## src/rtl/fetch_pkg.sv

```systemverilog
// Shared types and constants for the instruction-fetch stage.
// Consumed by fetch_unit and fetch_hold_buf.
package fetch_pkg;

  typedef enum logic [1:0] {
    FETCH   = 2'd0,
    WAIT    = 2'd1,
    HOLD    = 2'd2,
    DISCARD = 2'd3
  } fetch_state_e;

  localparam logic [31:0] NOP_INSTR    = 32'h0000_0000;
  localparam logic [31:0] PC_STEP      = 32'd4;
  localparam logic [31:0] RESET_PC_DEF = 32'h0000_0000;

  function automatic logic [31:0] word_align(
    input logic [31:0] a
  );
    return {a[31:2], 2'b00};
  endfunction

endpackage

```

## src/rtl/fetch_hold_buf.sv

```systemverilog
// One-entry {instruction, pc+4} buffer used while IF/ID is stalled.
// Clear wins over load.
module fetch_hold_buf
  import fetch_pkg::*;
(
  input  logic        clk,
  input  logic        rst_n,
  input  logic        load,
  input  logic        clear,
  input  logic [63:0] din,
  output logic [63:0] dout,
  output logic        valid
);

  logic [63:0] data_q;
  logic [63:0] data_d;
  logic        valid_q;
  logic        valid_d;

  always_comb begin
    data_d  = data_q;
    valid_d = valid_q;
    if (clear) begin
      data_d  = '0;
      valid_d = 1'b0;
    end else if (load) begin
      data_d  = din;
      valid_d = 1'b1;
    end
  end

  always_ff @(posedge clk) begin
    if (!rst_n) begin
      data_q  <= '0;
      valid_q <= 1'b0;
    end else begin
      data_q  <= data_d;
      valid_q <= valid_d;
    end
  end

  assign dout  = data_q;
  assign valid = valid_q;

endmodule

```

## src/rtl/fetch_unit.sv

```systemverilog
// Instruction fetch stage: PC, imem req/ack handshake, IF/ID feed.
// Define FETCH_HOLD_BUF_EN to buffer instructions acked under Hazard.
module fetch_unit
  import fetch_pkg::*;
#(
  parameter logic [31:0] RESET_PC = RESET_PC_DEF
) (
  input  logic        clk,
  input  logic        rst_n,
  input  logic        Hazard,
  input  logic        redirect_valid,
  input  logic [31:0] redirect_pc,
  output logic        imem_req,
  output logic [31:0] imem_addr,
  input  logic        imem_ack,
  input  logic [31:0] imem_rdata,
  output logic [31:0] fetch_pc_plus4,
  output logic [31:0] fetch_instr,
  output logic        fetch_valid,
  output logic        if_id_flush
);

  fetch_state_e state_q;
  fetch_state_e state_d;
  logic [31:0]  pc_q;
  logic [31:0]  pc_d;
  logic [31:0]  addr_q;
  logic [31:0]  addr_d;
  logic [31:0]  pc_inc;
  logic         issuing;
  logic         deliver;

  assign pc_inc  = pc_q + PC_STEP;
  assign issuing = (state_q != HOLD);
  assign deliver = ((state_q == FETCH) || (state_q == WAIT))
                   && imem_ack && !redirect_valid;

`ifdef FETCH_HOLD_BUF_EN
  logic        buf_load;
  logic        buf_clear;
  logic [63:0] buf_dout;
  logic        buf_valid;

  fetch_hold_buf u_hold_buf (
    .clk   (clk),
    .rst_n (rst_n),
    .load  (buf_load),
    .clear (buf_clear),
    .din   ({imem_rdata, pc_inc}),
    .dout  (buf_dout),
    .valid (buf_valid)
  );
`endif

  always_ff @(posedge clk) begin
    if (!rst_n) begin
      state_q <= FETCH;
      pc_q    <= RESET_PC;
      addr_q  <= RESET_PC;
    end else begin
      state_q <= state_d;
      pc_q    <= pc_d;
      addr_q  <= addr_d;
    end
  end

  // addr_q keeps the in-flight address so DISCARD can finish it.
  always_comb begin
    state_d = state_q;
    pc_d    = pc_q;
    addr_d  = addr_q;
`ifdef FETCH_HOLD_BUF_EN
    buf_load  = 1'b0;
    buf_clear = 1'b0;
`endif
    if (state_q == FETCH) addr_d = pc_q;
    if (redirect_valid) begin
      pc_d    = word_align(redirect_pc);
      state_d = (issuing && !imem_ack) ? DISCARD : FETCH;
`ifdef FETCH_HOLD_BUF_EN
      buf_clear = 1'b1;
`endif
    end else begin
      unique case (state_q)
        FETCH, WAIT: begin
          if (!imem_ack) begin
            state_d = WAIT;
          end else if (!Hazard) begin
            pc_d    = pc_inc;
            state_d = FETCH;
          end else begin
`ifdef FETCH_HOLD_BUF_EN
            buf_load = 1'b1;
            state_d  = HOLD;
`else
            state_d  = FETCH;
`endif
          end
        end
        HOLD: begin
`ifdef FETCH_HOLD_BUF_EN
          if (!Hazard) begin
            pc_d      = pc_inc;
            buf_clear = 1'b1;
            state_d   = FETCH;
          end
`else
          state_d = FETCH;
`endif
        end
        DISCARD: begin
          if (imem_ack) state_d = FETCH;
        end
        default: state_d = FETCH;
      endcase
    end
  end

  always_comb begin
    imem_req       = 1'b0;
    imem_addr      = addr_q;
    fetch_valid    = 1'b0;
    fetch_instr    = NOP_INSTR;
    fetch_pc_plus4 = pc_inc;
    if_id_flush    = 1'b0;
    if (!rst_n) begin
      fetch_pc_plus4 = RESET_PC + PC_STEP;
    end else begin
      if_id_flush = redirect_valid;
      unique case (state_q)
        FETCH: begin
          imem_req  = 1'b1;
          imem_addr = pc_q;
        end
        WAIT, DISCARD: begin
          imem_req = 1'b1;
        end
        HOLD: begin
`ifdef FETCH_HOLD_BUF_EN
          fetch_valid    = buf_valid;
          fetch_instr    = buf_dout[63:32];
          fetch_pc_plus4 = buf_dout[31:0];
`endif
        end
        default: ;
      endcase
      if (deliver && !Hazard) begin
        fetch_valid = 1'b1;
        fetch_instr = imem_rdata;
      end
      if (redirect_valid) begin
        fetch_valid = 1'b0;
        fetch_instr = NOP_INSTR;
      end
    end
  end

endmodule

```

## config.mk

```make
export PLATFORM = asap7
export DESIGN_NAME = fetch_unit
export DESIGN_NICKNAME = d
export VERILOG_FILES = /design/src/rtl/fetch_pkg.sv /design/src/rtl/fetch_hold_buf.sv /design/src/rtl/fetch_unit.sv
export SDC_FILE = /design/constraint.sdc
export NUM_CORES = 1
export LEC_CHECK = 0
export ABC_AREA = 1
export ABC_CLOCK_PERIOD_IN_PS = 180
export BUFFER_PORTS_ARGS = -buffer_cell BUFx2_ASAP7_75t_R
export CAP_MARGIN = 20
export CORE_ASPECT_RATIO = 1.1
export CORE_MARGIN = 1
export CORE_UTILIZATION = 41
export CORNER = BC
export DETAILED_ROUTE_END_ITERATION = 6
export PLACE_DENSITY_LB_ADDON = 0.25
export SLEW_MARGIN = 15
export SYNTH_ARGS = -nofsm -noshare
export SYNTH_HDL_FRONTEND = slang
export SYNTH_SLANG_ARGS = --single-unit
```

## constraint.sdc

```tcl
# times in ps, capacitances in fF
create_clock -name clk -period 180 [get_ports clk]
set_input_delay 18 -clock clk [delete_from_list [all_inputs] [get_ports clk]]
set_output_delay 18 -clock clk [all_outputs]
set_load 2 [all_outputs]
```

## asap7_excerpts/config.mk

```make
# From asap7/config.mk (excerpt)
# A value set with ?= is a default, which the design's own settings replace.
export DONT_USE_CELLS          = *x1p*_ASAP7* *xp*_ASAP7*
export DONT_USE_CELLS          += SDF* ICG*
export IO_PLACER_H             ?= M4
export IO_PLACER_V             ?= M5
export MIN_ROUTING_LAYER       ?= M2
export MIN_CLK_ROUTING_LAYER   ?= M4
export MAX_ROUTING_LAYER       ?= M7
```

## asap7_excerpts/tech.lef

```lef
# From asap7/lef/asap7_tech_1x_201209.lef (excerpt)
LAYER M2
  TYPE ROUTING ;
  DIRECTION HORIZONTAL ;
  WIDTH 0.018 ;
  PITCH 0.045 0.036 ;
END M2
LAYER M3
  TYPE ROUTING ;
  DIRECTION VERTICAL ;
  PITCH 0.036 ;
  WIDTH 0.018 ;
END M3
LAYER M4
  TYPE ROUTING ;
  DIRECTION HORIZONTAL ;
  PITCH 0.048 ;
  WIDTH 0.024 ;
END M4
LAYER M5
  TYPE ROUTING ;
  DIRECTION VERTICAL ;
  PITCH 0.048 ;
  WIDTH 0.024 ;
END M5
LAYER M6
  TYPE ROUTING ;
  DIRECTION HORIZONTAL ;
  PITCH 0.064 ;
  WIDTH 0.032 ;
END M6
LAYER M7
  TYPE ROUTING ;
  DIRECTION VERTICAL ;
  PITCH 0.064 ;
  WIDTH 0.032 ;
  TYPE ROUTING ;
  DIRECTION VERTICAL ;
END M7
# From asap7/lef/asap7sc7p5t_28_R_1x_220121a.lef (excerpt)
SITE asap7sc7p5t
  CLASS CORE ;
  SIZE 0.054 BY 0.270 ;
END asap7sc7p5t
```

## asap7_excerpts/setRC.tcl

```tcl
# From asap7/setRC.tcl (excerpt)
# kohm/um and fF/um, for estimates until the routed wires are extracted.
set_layer_rc -layer M2 -resistance 4.62311E-02 -capacitance 1.84542E-01
set_layer_rc -layer M3 -resistance 3.63251E-02 -capacitance 1.53955E-01
set_layer_rc -layer M4 -resistance 2.03083E-02 -capacitance 1.89434E-01
set_layer_rc -layer M5 -resistance 1.93005E-02 -capacitance 1.71593E-01
set_layer_rc -layer M6 -resistance 1.18619E-02 -capacitance 1.76146E-01
set_layer_rc -layer M7 -resistance 1.25311E-02 -capacitance 1.47030E-01
set_wire_rc -signal -resistance 3.23151E-02 -capacitance 1.73323E-01
set_wire_rc -clock -resistance 5.13971E-02 -capacitance 1.44549E-01
```

## asap7_excerpts/cells.lib

```liberty
/* Parts of the Liberty data used for synthesis and timing (excerpt, values as in the source). It
   holds, for a selection of cell families, the type with the most total area after synthesis of the
   first run. It also covers part of the worst setup path after synthesis of the first run. Delay
   tables are given for some arcs of that path, cut to the rows and columns near its slews and
   loads. Further tables are examples, with their first few index points only. All files have the
   units and conditions of the first. Everything else is left out. */
/* asap7/lib/NLDM/asap7sc7p5t_AO_RVT_FF_nldm_211120.lib.gz */
library (asap7sc7p5t_AO_RVT_FF_nldm_211120) {
  delay_model : table_lookup;
  capacitive_load_unit (1,ff);
  leakage_power_unit : "1pW";
  time_unit : "1ps";
  voltage_unit : "1V";
  nom_temperature : 0;
  nom_voltage : 0.77;
  operating_conditions (PVT_0P77V_0C) {
    process : 1;
    temperature : 0;
    voltage : 0.77;
  }
  cell (AO21x1_ASAP7_75t_R) {
    area : 0.08748;
    leakage_power () {
      value : 82.0151;
    }
    pin (Y) {
      direction : output;
      function : "(A1 * A2) + (B)";
    }
    pin (A1) {
      direction : input;
      capacitance : 0.620008;
      rise_capacitance : 0.620008;
      fall_capacitance : 0.611597;
    }
    pin (A2) {
      direction : input;
      capacitance : 0.634173;
      rise_capacitance : 0.634173;
      fall_capacitance : 0.634001;
    }
    pin (B) {
      direction : input;
      capacitance : 0.634463;
      rise_capacitance : 0.626818;
      fall_capacitance : 0.634463;
    }
  }
}
/* asap7/lib/NLDM/asap7sc7p5t_SIMPLE_RVT_FF_nldm_211120.lib.gz */
library (asap7sc7p5t_SIMPLE_RVT_FF_nldm_250407) {
  lu_table_template (delay_template_7x7) {
    variable_1 : input_net_transition;
    variable_2 : total_output_net_capacitance;
  }
  cell (AND3x1_ASAP7_75t_R) {
    area : 0.08748;
    cell_leakage_power : 64.4823;
    leakage_power () {
      value : 64.4823;
    }
    pin (Y) {
      direction : output;
      function : "(A * B * C)";
    }
    pin (A) {
      direction : input;
      capacitance : 0.653322;
      rise_capacitance : 0.652422;
      fall_capacitance : 0.653322;
    }
    pin (B) {
      direction : input;
      capacitance : 0.612447;
      rise_capacitance : 0.612447;
      fall_capacitance : 0.601276;
    }
    pin (C) {
      direction : input;
      capacitance : 0.645417;
      rise_capacitance : 0.645417;
      fall_capacitance : 0.633478;
    }
  }
  cell (NAND2x1_ASAP7_75t_R) {
    area : 0.08748;
    pin (Y) {
      direction : output;
      function : "(!A) + (!B)";
      timing () {
        related_pin : "A";
        timing_sense : negative_unate;
        timing_type : combinational;
        cell_rise (delay_template_7x7) {
          index_1 ("20, 40");
          index_2 ("2.88, 5.76, 11.52");
          values ( \
            "18.764, 26.4519, 41.6977", \
            "24.8797, 33.49, 48.736" \
          );
        }
      }
    }
    pin (A) {
      direction : input;
      capacitance : 1.07898;
      rise_capacitance : 1.07898;
      fall_capacitance : 1.04531;
    }
    pin (B) {
      direction : input;
      capacitance : 1.08055;
      rise_capacitance : 1.07894;
      fall_capacitance : 1.08055;
    }
  }
  cell (NOR2x1_ASAP7_75t_R) {
    area : 0.08748;
    cell_leakage_power : 45.8729;
    leakage_power () {
      value : 45.8729;
    }
    pin (Y) {
      direction : output;
      function : "(!A * !B)";
    }
    pin (A) {
      direction : input;
      capacitance : 1.08944;
      rise_capacitance : 1.05275;
      fall_capacitance : 1.08944;
    }
    pin (B) {
      direction : input;
      capacitance : 1.10419;
      rise_capacitance : 1.10419;
      fall_capacitance : 1.10223;
    }
  }
  cell (NOR2x2_ASAP7_75t_R) {
    area : 0.1458;
    pin (Y) {
      direction : output;
      function : "(!A * !B)";
      timing () {
        related_pin : "A";
        timing_sense : negative_unate;
        timing_type : combinational;
        cell_fall (delay_template_7x7) {
          index_1 ("20, 40");
          index_2 ("5.76, 11.52");
          values ( \
            "16.8879, 23.7455", \
            "21.8272, 29.9906" \
          );
        }
      }
    }
    pin (A) {
      direction : input;
      capacitance : 2.10831;
      rise_capacitance : 2.03878;
      fall_capacitance : 2.10831;
    }
    pin (B) {
      direction : input;
      capacitance : 2.22658;
      rise_capacitance : 2.22658;
      fall_capacitance : 2.22236;
    }
  }
  cell (XOR2x2_ASAP7_75t_R) {
    area : 0.16038;
    pin (Y) {
      direction : output;
      function : "(A * !B) + (!A * B)";
      timing () {
        related_pin : "A";
        timing_sense : non_unate;
        timing_type : combinational;
        cell_rise (delay_template_7x7) {
          index_1 ("20, 40, 80");
          index_2 ("1.44, 2.88");
          values ( \
            "27.5547, 30.1879", \
            "31.3886, 34.001", \
            "37.0121, 39.6316" \
          );
        }
      }
    }
    pin (A) {
      direction : input;
      capacitance : 0.995826;
      rise_capacitance : 0.918719;
      fall_capacitance : 0.995826;
    }
    pin (B) {
      direction : input;
      capacitance : 1.08174;
      rise_capacitance : 1.08174;
      fall_capacitance : 1.0752;
    }
  }
}
/* asap7/lib/NLDM/asap7sc7p5t_SEQ_RVT_FF_nldm_220123.lib */
library (asap7sc7p5t_SEQ_RVT_FF_nldm_220123) {
  lu_table_template (delay_template_7x7) {
    variable_1 : input_net_transition;
    variable_2 : total_output_net_capacitance;
  }
  power_lut_template (passive_power_template_7x1) {
    variable_1 : input_transition_time;
  }
  cell (DFFHQNx1_ASAP7_75t_R) {
    area : 0.2916;
    leakage_power () {
      value : 150.698;
    }
    pin (QN) {
      direction : output;
      function : "IQN";
      timing () {
        related_pin : "CLK";
        timing_sense : non_unate;
        timing_type : rising_edge;
        cell_rise (delay_template_7x7) {
          index_1 ("5, 10, 20");
          index_2 ("2.88, 5.76");
          values ( \
            "42.5329, 51.6495", \
            "44.0722, 53.2093", \
            "46.6707, 55.7888" \
          );
        }
      }
    }
    pin (CLK) {
      direction : input;
      capacitance : 0.52201;
      rise_capacitance : 0.517449;
      fall_capacitance : 0.52201;
      internal_power () {
        when : "(!D * !QN)";
        fall_power (passive_power_template_7x1) {
          index_1 ("5, 10, 20");
          values ( \
            "0.729938, 0.724046, 0.718802" \
          );
        }
      }
    }
    pin (D) {
      direction : input;
      capacitance : 0.62135;
      rise_capacitance : 0.62135;
      fall_capacitance : 0.619256;
    }
    ff (IQN,IQNN) {
      clocked_on : "CLK";
      next_state : "!D";
    }
  }
}
```

Word level (Yosys, flattened, before mapping)

Cells that the tools add are included.

Flip-flop bits (word level): 66
Bits of input ports: 69
Output and inout bits: 99
Word-level logic and storage cells: 50

Add/subtract/negate cells: 1
Eq/ne operators: 6
Multiplexer cells: 21
Bitwise gates (word level): 2
Reductions and logical operators: 16

Operators by type and width:

| cell                  | number |
|---|---|
| $mux 32               | 10 |
| $add 32x3->32 const B | 1 |
| $mux 1                | 7 |
| $mux 2                | 3 |
| $pmux 2 s3            | 1 |
| $reduce_and 3->1      | 2 |
| $eq 2x2->1 const B    | 2 |
| $logic_and 1x1->1     | 4 |
| $reduce_bool 2->1     | 2 |
| $reduce_or 2->1       | 2 |
| $logic_not 1->1       | 3 |
| $ne 3x3->1 const B    | 1 |
| $reduce_or 3->1       | 1 |
| $eq 2x1->1 const B    | 1 |
| $logic_not 2->1       | 1 |
| $ne 2x1->1 const B    | 1 |
| $ne 2x2->1 const B    | 1 |
| $not 1->1             | 2 |
| $logic_or 1x1->1      | 1 |

Depth between registers and ports, before layout

Gate-level depths: netlist of the first run.

Word-level depth: 8
Gate-level depth with buffers: 8
Mapped depth without buffers: 8

Worst setup path after synthesis of the first run

Ideal clock, no wire load.

Path kind: register to output
Start point: register pc_q[2]
End point: output port fetch_pc_plus4[15]
Arrival time: 170.7 ps
Slack: -8.7 ps
Stages on the path, launching flop included: 7
Path buffers: 0
Path through: DFFHQNx1 > NOR2x2 > NAND2x2 > NOR2x1 > NAND2x1 > XOR2x2 > NOR2x1

Word-level cells in the longest chain between the ends: 2

Ends and longest elaborated chain:

| what                   | line              | text |
|---|---|---|
| start, declared        | fetch_unit.sv:25  | `logic [31:0] pc_q;` |
| start signal, assigned | fetch_unit.sv:62  | `pc_q <= pc_d;` |
| $add 32x3->32          | fetch_unit.sv:33  | `assign pc_inc = pc_q + PC_STEP;` |
| $mux 32                | fetch_unit.sv:126 | `if (!rst_n) begin` |
| end, declared          | fetch_unit.sv:17  | `output logic [31:0] fetch_pc_plus4,` |

No other way between the ends.

Worst setup path in the final report of the first run

Start point: register pc_q[3]
End point: output port fetch_pc_plus4[30]

Same word-level chain as after synthesis.

The excerpt's cells in the synthesized netlist of the first run

Instances and area:

| library cell                  | number | total area (sq um) |
|---|---|---|
| DFFHQNx1                      | 64     | 18.662 |
| NOR2x1                        | 73     | 6.386 |
| AO21x1                        | 62     | 5.424 |
| AND3x1                        | 57     | 4.986 |
| NAND2x1                       | 50     | 4.374 |
| XOR2x2                        | 9      | 1.443 |
| NOR2x2                        | 5      | 0.729 |
| types not in the excerpt (21) | 246    | 22.351 |
| total                         | 566    | 64.356 |

Slew, load and delay along the worst setup path after synthesis of the first run

Ideal clock, no wire load.

Path kind: register to output
Launch clock arrival: 0.0 ps

Arcs:

| library cell | timing arc | edges        | input transition (ps) | load (fF) | cell delay (ps) |
|---|---|---|---|---|---|
| DFFHQNx1     | CLK to QN  | rise to rise | 0.0                   | 4.06      | 44.7 |
| NOR2x2       | A to Y     | rise to fall | 32.5                  | 6.64      | 21.1 |
| NAND2x2      | A to Y     | fall to rise | 25.7                  | 7.53      | 23.0 |
| NOR2x1       | B to Y     | rise to fall | 30.6                  | 3.27      | 19.0 |
| NAND2x1      | A to Y     | fall to rise | 25.1                  | 3.34      | 21.6 |
| XOR2x2       | A to Y     | rise to rise | 27.9                  | 2.21      | 30.5 |
| NOR2x1       | B to Y     | rise to fall | 11.4                  | 2.00      | 10.8 |

Arrival time: 170.7 ps
Data required time: 162.0 ps
Slack: -8.7 ps

==> run metrics, run 1 <==
later-pin clock latency in the skew report 47 ps; root buf cell BUFx4; area of the mapped netlist 64.4 µm²; failing checks setup timing; max-slew violations 0; depth of the worst hold-timing path 4; Synthesis Warnings 1; static leakage 0.0737 µW; TritonCTS Sinks 64; Starting Density 41.8%; post-DR wirelength/cell 1.92 µm; Worst Setup End Kind primary output; post-synthesis register bit count 64; Setup Skew 2.77 ps; Int Pwr 976 µW; Final Net Count 975; outcome finished with violations; measured slew at the worst slew-check pin 60.5 ps; Switching Fraction 32.5%; r2r setup slk -21 ps; Yosys top cell area share 29.0%; highest cell delay on the worst timing path 47 ps; Crit-path slowest cell DFFHQNx1; gr usage total 10.9%; # diodes 0; worst endpoint required time 162 ps; Max Clk Rate 4.11 GHz; pwr dens 14400 nW/µm²; Setup CP Type reg2out; power share of the combinational group 32.6%; Worst EP arrival 225 ps; final hold vios 0; Row Count 48; Filler cells 839; startpoint types flip-flop; die extent in y 15.1 µm; Via Count 6253; io pins 168; register area share after synthesis 29.0%; htree depth 3; die area 211 µm²; number of port buffers 163; Hold EP state_q[0]; vias in the first global route 6060; share of layout cells above drive strength 1 50.4%; global-route wire length before repair 2940 µm; Final GP Congestion 0.590; r2r worst-path depth 9; clock group share of total power 26.3%; Hold/Removal Path Class in2reg; initial DRC count 107; synthesized area per cell 0.114 µm²; top post-synthesis cells by area DFFHQNx1 (29%), NOR2x1 (9.9%), AO21x1 (8.4%); Reg area 18.7 µm²; largest net degree at the start of global routing 40; hold path start imem_ack; Worst-path clk slew 17 ps; Vias/cell 6.21; relative slew slack 81.1%; final worst slack -63.5 ps; dpl cells 887; TritonCTS buffer count 9; Tmin final 243 ps; DP Worst Slack -19.9 ps; Psw 469 µW; DRC viols 0; commonest non-fill, non-tap cells in the layout BUFx3 (200), BUFx2 (127), INVx1 (72); reg2reg end pc_q[17]; Non-Filler Instances 1007; Routed WL 1940 µm; clock tree buffer depth 2; Die Span X 13.9 µm; post-synthesis cell type count 28; grt ovf 0; Cell Chain, Critical Path NOR2x2 -> NAND2x2 -> NOR2x2 -> NAND2x2 -> NOR3x1 -> OA21x2 -> BUFx3; VDD IR-drop max 4.75 mV; Syn Inst Count 566; TritonCTS clock tree built; router iterations before antenna repair 3; largest area contributor in the netlist DFFHQNx1; Seq pwr share 41.0%; crit path max fanout 6; placed wire-length estimate 1400 µm; Multi-input gate area 41.1 µm²; RSZ-0062 raised after global routing true; reg2reg start state_q[1]; Core Region 154 µm²; final critical-path share of the clock period 135%; Layout area overhead 56.1%; Max-Cap Viols 0; Final setup viols 113; DRT antenna net count 0; commonest non-fill, non-tap cell in the layout BUFx3
through the flow:
step	setup TNS (ps)	area [µm²]	total power (µW)	hold WS, ps	util [%]
2_1_floorplan	-29.6	64.5	843	20.2	-
3_3_place_gp	-300	85.3	976	33.6	55.4
3_5_place_dp	-404	85.3	979	33.8	55.4
4_1_cts	-3947	97.0	1420	0.690	63.0
5_1_grt	-4875	100	1480	0.723	65.3
6_report	-4161	100	1450	2.13	65.3
power groups by stage:
stage                     clock (µW)  combinational, µW  sequential [µW]
after floorplan                    0                228              615
after global placement             0                364              612
after detailed placement           0                366              613
after CTS                        381                451              593
after global routing             399                489              594
final                            381                472              593
kinds of logic (layout without fill, tap and decap cells):
kind of cell / count (synthesis) / in the layout / share of synthesized area, %
DFF: 64 / 64 / 29.0
and+or+nand+nor: 227 / 228 / 33.1
other: 1 / 2 / 0.0680
buffers and inverters: 117 / 460 / 10.2
AOI/OAI and AO/OA: 147 / 147 / 25.1
xor gates and xnor gates: 10 / 10 / 2.51
repair_timing:
item                                   4_1_cts  5_1_grt
hold buffers                                57        0
gates cloned                                10        2
gates resized for setup                    153       44
pin swaps                                   39       48
setup endpoints to repair                  104      137
endpoints found under the hold margin       31        0
setup buffers                               20       26
how the worst max path moves through the flow:
stage	start	end
2_1_floorplan	pc_q[2]	fetch_pc_plus4[13]
3_3_place_gp	pc_q[3]	fetch_pc_plus4[15]
3_5_place_dp	pc_q[3]	fetch_pc_plus4[15]
4_1_cts	pc_q[3]	fetch_pc_plus4[18]
5_1_grt	pc_q[3]	fetch_pc_plus4[30]
6_report	pc_q[3]	fetch_pc_plus4[30]
flip-flops by register name, indices dropped and copies added, names as in the netlist:
signal	cells
state_q	2
addr_q	32
pc_q	30
cell type report:
cell class	instances	area share, %
repair buffers	362	31.9
repair inverters	1	0.145
inverters	81	3.98
flip-flops and latches	64	18.6
clock buffers	12	1.18
clock inverters	4	0.348
well taps	96	2.79
multi-input cells	385	41.0
tie cells	2	0.0871
layer usage:
layer,track usage (%),wire length [µm],vias up
M6,0,0,0
M1,-,-,2505
M5,3.95,93,0
M7,0,0,-
M4,2.68,161,121
M2,22.5,697,3259
M3,23.5,984,368
worst max-delay path, delay by kind of cell (launching register included):
kind,cells,cell delay [ps]
AND/OR/NAND/NOR,5,94
flip-flops,1,47
AO/OA/AOI/OAI,1,20
buffers and inverters,1,14
cells in the mapped netlist, drive strengths merged:
master	number
INV	81
NOR2	78
DFFHQN	64
AO21	62
AND3	57
NAND2	56
BUF	36
OAI21	34
AOI22	27
AND2	24
AOI21	13
XOR2	10
OA21	7
NAND3	6
NOR3	5
OAI22	3
AO221	1
OR3	1
TIELO	1
No activity file was read; power rests on OpenSTA's default activity.
==> run 2: changes to the inputs <==
--- a/config.mk
+++ b/config.mk
@@ -6,7 +6,7 @@
 export NUM_CORES = 1
 export LEC_CHECK = 0
 export ABC_AREA = 1
-export ABC_CLOCK_PERIOD_IN_PS = 180
+export ABC_CLOCK_PERIOD_IN_PS = 240
 export BUFFER_PORTS_ARGS = -buffer_cell BUFx2_ASAP7_75t_R
 export CAP_MARGIN = 20
 export CORE_ASPECT_RATIO = 1.1
==> constraint.sdc (replaced) <==
# times in ps, capacitances in fF
create_clock -name clk -period 240 [get_ports clk]
set_input_delay 24 -clock clk [delete_from_list [all_inputs] [get_ports clk]]
set_output_delay 24 -clock clk [all_outputs]
set_load 2 [all_outputs]
==> run metrics, run 2 (same netlist as run 1, synthesis figures left out) <==
Worst-path clk slew 17 ps (about the same); DRC viols 0 (unchanged); clock group share of total power 31.9% (+5.6 points); global-route wire length before repair 2650 µm (-10%); outcome finished with violations; Int Pwr 761 µW (-22%); Max Clk Rate 3.91 GHz; Die Span X 13.9 µm (unchanged); die extent in y 15.1 µm (unchanged); RSZ-0062 raised after global routing true; commonest non-fill, non-tap cells in the layout BUFx2 (161), BUFx3 (117), INVx1 (74); Psw 318 µW (-32%); die area 211 µm² (unchanged); Layout area overhead 40.8%; Setup CP Type reg2out; Core Region 154 µm² (unchanged); final hold vios 0 (unchanged); largest registers addr_q: 32 flops, pc_q: 30 flops, state_q: 2 flops; grt ovf 0 (unchanged); Tmin final 256 ps; final critical-path share of the clock period 107%; placed wire-length estimate 1290 µm (-7.9%); number of port buffers 163 (unchanged); Routed WL 1790 µm (-7.7%); static leakage 0.0623 µW (-15%); Final GP Congestion 0.589 (-0.17%); Setup Skew 3.16 ps (+0.391 ps); Worst Setup End Kind primary output; CP startpoint pc_q[2]; WL M2 642 µm (-7.9%); gr usage total 9.86% (-1.0 points); worst endpoint required time 216 ps (+54 ps); TritonCTS clock tree built; startpoint types flip-flop; VDD IR-drop max 3.46 mV (-27%); final worst slack -15.6 ps (+47.9 ps); Max-Cap Viols 0 (unchanged); Largest Register addr_q; root buf cell BUFx4; Vias/cell 6.36 (+2.4%); initial DRC count 74 (-31%); Worst EP arrival 232 ps (+6 ps); Switching Fraction 29.5% (-3.0 points); wire length on M3 898 µm (-8.7%); relative slew slack 64.3% (-17 points); TritonCTS buffer count 9 (unchanged); Final setup viols 24 (-79%); WHS 2.02 ps (-0.105 ps); Tot Pwr 1080 µW (-25%); Row Count 48 (unchanged); max-slew violations 0 (unchanged); clock tree buffer depth 2 (unchanged); DRT antenna net count 0 (unchanged); share of layout cells above drive strength 1 45.9% (-4.5 points); M4 Wirelength 153 µm (-5.0%); Via Count 5898 (-5.7%); Fin Setup TNS -206 ps (+3956 ps); later-pin clock latency in the skew report 48 ps (about the same); crit path max fanout 5 (-1); # diodes 0 (unchanged); Largest register FFs 32 (unchanged); largest net degree at the start of global routing 58 (+45%); vias in the first global route 5572 (-8.1%); pwr dens 11900 nW/µm² (-17%); reg2reg start state_q[1]; dpl cells 802 (-9.6%); commonest non-fill, non-tap cell in the layout BUFx2; Final Net Count 897 (-8.0%); htree depth 3 (unchanged); measured slew at the worst slew-check pin 114 ps (+53.7 ps); hold path start redirect_pc[24]; failing checks setup timing; power share of the combinational group 26.5% (-6.1 points); Layout Utilization 58.9% (-6.4 points); Starting Density 41.8% (unchanged); Max Used Layer M5; io pins 168 (unchanged); TritonCTS Sinks 64 (unchanged); Non-Filler Instances 928 (-7.8%); Seq pwr share 41.6% (+0.6 points); router iterations before antenna repair 4 (+1); Hold/Removal Path Class in2reg; post-DR wirelength/cell 1.93 µm (+0.16%)
==> run 2: changes by cell type in the layout (fill, tap and decap cells not counted), moves of 9 or more <==
cell | previous run | this run
AND2x2 | 12 | 23
DFFHQNx2 | 1 | 10
BUFx3 | 200 | 117
AND2x4 | 12 | 1
BUFx6f | 35 | 8
BUFx2 | 127 | 161
DFFHQNx1 | 63 | 54
==> run 2: cell type report <==
class | instances | area [µm²]
clock buffers | 14 | 1.85
clock inverters | 1 | 0.0729
fillers | 879 | 63.3
inverters | 81 | 3.69
multi-input cells | 385 | 40.1
flip-flops and latches | 64 | 18.8
well taps | 96 | 2.80
tie cells | 2 | 0.0875
repair buffers | 285 | 23.3
==> run 2: final timing paths <==
kind | end | slack [ps] | cells after the start
setup / recovery | fetch_pc_plus4[17] | -16 | 8
hold reg to reg | addr_q[9] | 45 | 2
setup reg to reg | pc_q[11] | 38 | 7
hold / removal | pc_q[24] | 2 | 4
==> run 2: routing by layer <==
metal,track usage (%),up-vias
M1,-,2349
M2,20.4,3081
M3,20.4,348
M4,3.58,120
M5,3.55,0
M6,0,0
M7,0,-
==> run 2: what timing repair did <==
action | CTS | global route
pin swaps | 36 | 30
gates resized for setup | 45 | 36
hold endpoints to repair | 28 | 9
hold buffers | 28 | 9
gates cloned | 1 | 2
endpoints found under the setup margin | 57 | 69
setup buffers | 35 | 36
==> run 2: critical path: stages, from the launching register on <==
cell,delay [ps]
DFFHQNx2,50
NOR2x2,14
BUFx6f,16
NAND2x2,9
NOR2x2,15
NAND2x2,19
XOR2x2,31
NOR2x1,9
BUFx3,18
==> run 2: metrics by stage <==
step / cell area [µm²] / worst slack, ps
2_1_floorplan: 64.4 / 45.3
3_3_place_gp: 77.3 / 19.2
3_5_place_dp: 77.3 / 15.8
4_1_cts: 85.8 / -16.4
5_1_grt: 90.6 / -24.8
6_report: 90.6 / -15.6
==> run 2: power groups by stage <==
| stage | Combinational [µW] | Sequential [µW] | Clock, µW |
|---|---|---|---|
| 2_1_floorplan | 171 | 461 | 0 |
| 3_3_place_gp | 233 | 464 | 0 |
| 3_5_place_dp | 235 | 464 | 0 |
| 4_1_cts | 266 | 450 | 346 |
| 5_1_grt | 299 | 450 | 360 |
| 6_report | 286 | 449 | 344 |
==> run 3: changes to the inputs <==
--- a/config.mk
+++ b/config.mk
@@ -6,7 +6,7 @@
 export NUM_CORES = 1
 export LEC_CHECK = 0
 export ABC_AREA = 1
-export ABC_CLOCK_PERIOD_IN_PS = 240
+export ABC_CLOCK_PERIOD_IN_PS = 300
 export BUFFER_PORTS_ARGS = -buffer_cell BUFx2_ASAP7_75t_R
 export CAP_MARGIN = 20
 export CORE_ASPECT_RATIO = 1.1
==> constraint.sdc (replaced) <==
# times in ps, capacitances in fF
create_clock -name clk -period 300 [get_ports clk]
set_input_delay 30 -clock clk [delete_from_list [all_inputs] [get_ports clk]]
set_output_delay 30 -clock clk [all_outputs]
set_load 2 [all_outputs]
==> run metrics, run 3 (same netlist as run 1, synthesis figures left out) <==
TritonCTS buffer count 9 (unchanged); Via Count 5435 (-7.9%); later-pin clock latency in the skew report 48 ps (about the same); final hold vios 0 (unchanged); Layout area overhead 25.8%; Largest register FFs 32 (unchanged); global-route wire length before repair 2570 µm (-3.2%); Routed WL 1630 µm (-9.0%); share of layout cells above drive strength 1 36.1% (-9.8 points); hold buffer count at cts 28 (unchanged); final critical-path share of the clock period 94.4%; Seq pwr share 43.9% (+2.3 points); commonest non-fill, non-tap cells in the layout BUFx2 (191), INVx1 (79), NOR2x1 (73); Tmin final 283 ps; VDD IR-drop max 2.88 mV (-17%); measured slew at the worst slew-check pin 163 ps (+49.1 ps); worst endpoint required time 270 ps (+54 ps); Largest Register addr_q; outcome finished, final reports clean; Row Count 48 (unchanged); Worst-path clk slew 17 ps (about the same); Final Net Count 812 (-9.5%); Switching Fraction 31.1% (+1.6 points); Final setup viols 0 (-100%); Final GP Congestion 0.597 (+1.2%); placed wire-length estimate 1280 µm (-0.81%); Worst EP arrival 253 ps (+22 ps); Die Span X 13.9 µm (unchanged); pwr dens 10100 nW/µm² (-15%); relative slew slack 49.0% (-15 points); commonest non-fill, non-tap cell in the layout BUFx2; static leakage 0.0497 µW (-20%); vias in the first global route 5395 (-3.2%); power share of the combinational group 23.6% (-2.9 points); die extent in y 15.1 µm (unchanged); Vias/cell 6.44 (+1.3%); # diodes 0 (unchanged); router iterations before antenna repair 3 (-1); CTS resizes 0 (-100%); die area 211 µm² (unchanged); clock group share of total power 32.5% (+0.6 points); post-DR wirelength/cell 1.93 µm (+0.11%); largest registers addr_q: 32 flops, pc_q: 30 flops, state_q: 2 flops; Max Clk Rate 3.53 GHz; gr usage total 9.45% (-0.41 points); Max-Cap Viols 0 (unchanged); number of port buffers 163 (unchanged); Core Region 154 µm² (unchanged); max-slew violations 0 (unchanged); Setup Skew 2.93 ps (-0.226 ps); Setup CP Type reg2out; Starting Density 41.8% (unchanged); startpoint types flip-flop; grt ovf 0 (unchanged); Psw 255 µW (-20%); TritonCTS Sinks 64 (unchanged); crit path max fanout 5 (unchanged); Fin Setup TNS 0 ps (+206 ps); TritonCTS clock tree built; DP Worst Slack 57.7 ps (+41.9 ps); clock tree buffer depth 2 (unchanged); final worst slack 16.8 ps (+32.4 ps); initial DRC count 77 (+4.1%); setup repair bufs after CTS 0 (-100%); Worst Setup End Kind primary output; Layout Utilization 52.6% (-6.3 points); Int Pwr 566 µW (-26%); Finished Cell Area 81.0 µm² (-11%); RSZ-0062 raised after global routing false; largest net degree at the start of global routing 59 (+1.7%); Post-DP Area 77.1 µm² (-0.30%); DRT antenna net count 0 (unchanged); DRC viols 0 (unchanged); io pins 168 (unchanged); Hold/Removal Path Class in2reg; htree depth 3 (unchanged); root buf cell BUFx4
run 3: critical path: stages, from the launching register on:
cell and delay (ps):
DFFHQNx1 50, NOR2x2 23, NAND2x2 25, NOR2x1 20, NAND2x1 26, XOR2x2 33, NOR2x1 8, BUFx2 17
run 3: layout make-up:
class                           instances  area [µm²]
Fill cell                             903        73.0
Multi-Input combinational cell        384        39.1
Sequential cell                        64        18.7
Timing Repair Buffer                  201        14.9
Inverter                               81        3.60
Tap cell                               96        2.80
Clock buffer                           13        1.62
Clock inverter                          3       0.248
Tie cell                                2      0.0875
run 3: final timing paths:
check                 startpoint                  to  slack, ps  depth (start not counted)
setup reg to reg      state_q[1]          addr_q[29]         80                          4
hold reg to reg       addr_q[26]          addr_q[26]         45                          2
hold / removal    redirect_valid          state_q[1]          3                          2
setup / recovery         pc_q[2]  fetch_pc_plus4[15]         17                          7
run 3: layer usage:
layer  wire length [µm]  share of wire (%)  track usage [%]
M2                  609                 37             20.5
M3                  777                 48             18.7
M4                  151                9.3             3.49
M5                   89                5.5             3.42
M6                    0                  0                0
M7                    0                  0                0
run 3: metrics by stage:
step	hold slack, ps	instances	power, µW
2_1_floorplan	32.2	567	506
3_3_place_gp	44.7	800	556
3_5_place_dp	44.5	800	558
4_1_cts	1.79	844	826
5_1_grt	0.197	844	845
6_report	2.89	844	821
run 3: power groups by stage:
stage,Clock [µW],Sequential [µW],Combinational (µW)
4_1_cts,270,361,195
3_5_place_dp,0,372,186
6_report,267,360,194
2_1_floorplan,0,369,137
5_1_grt,281,361,203
3_3_place_gp,0,372,185
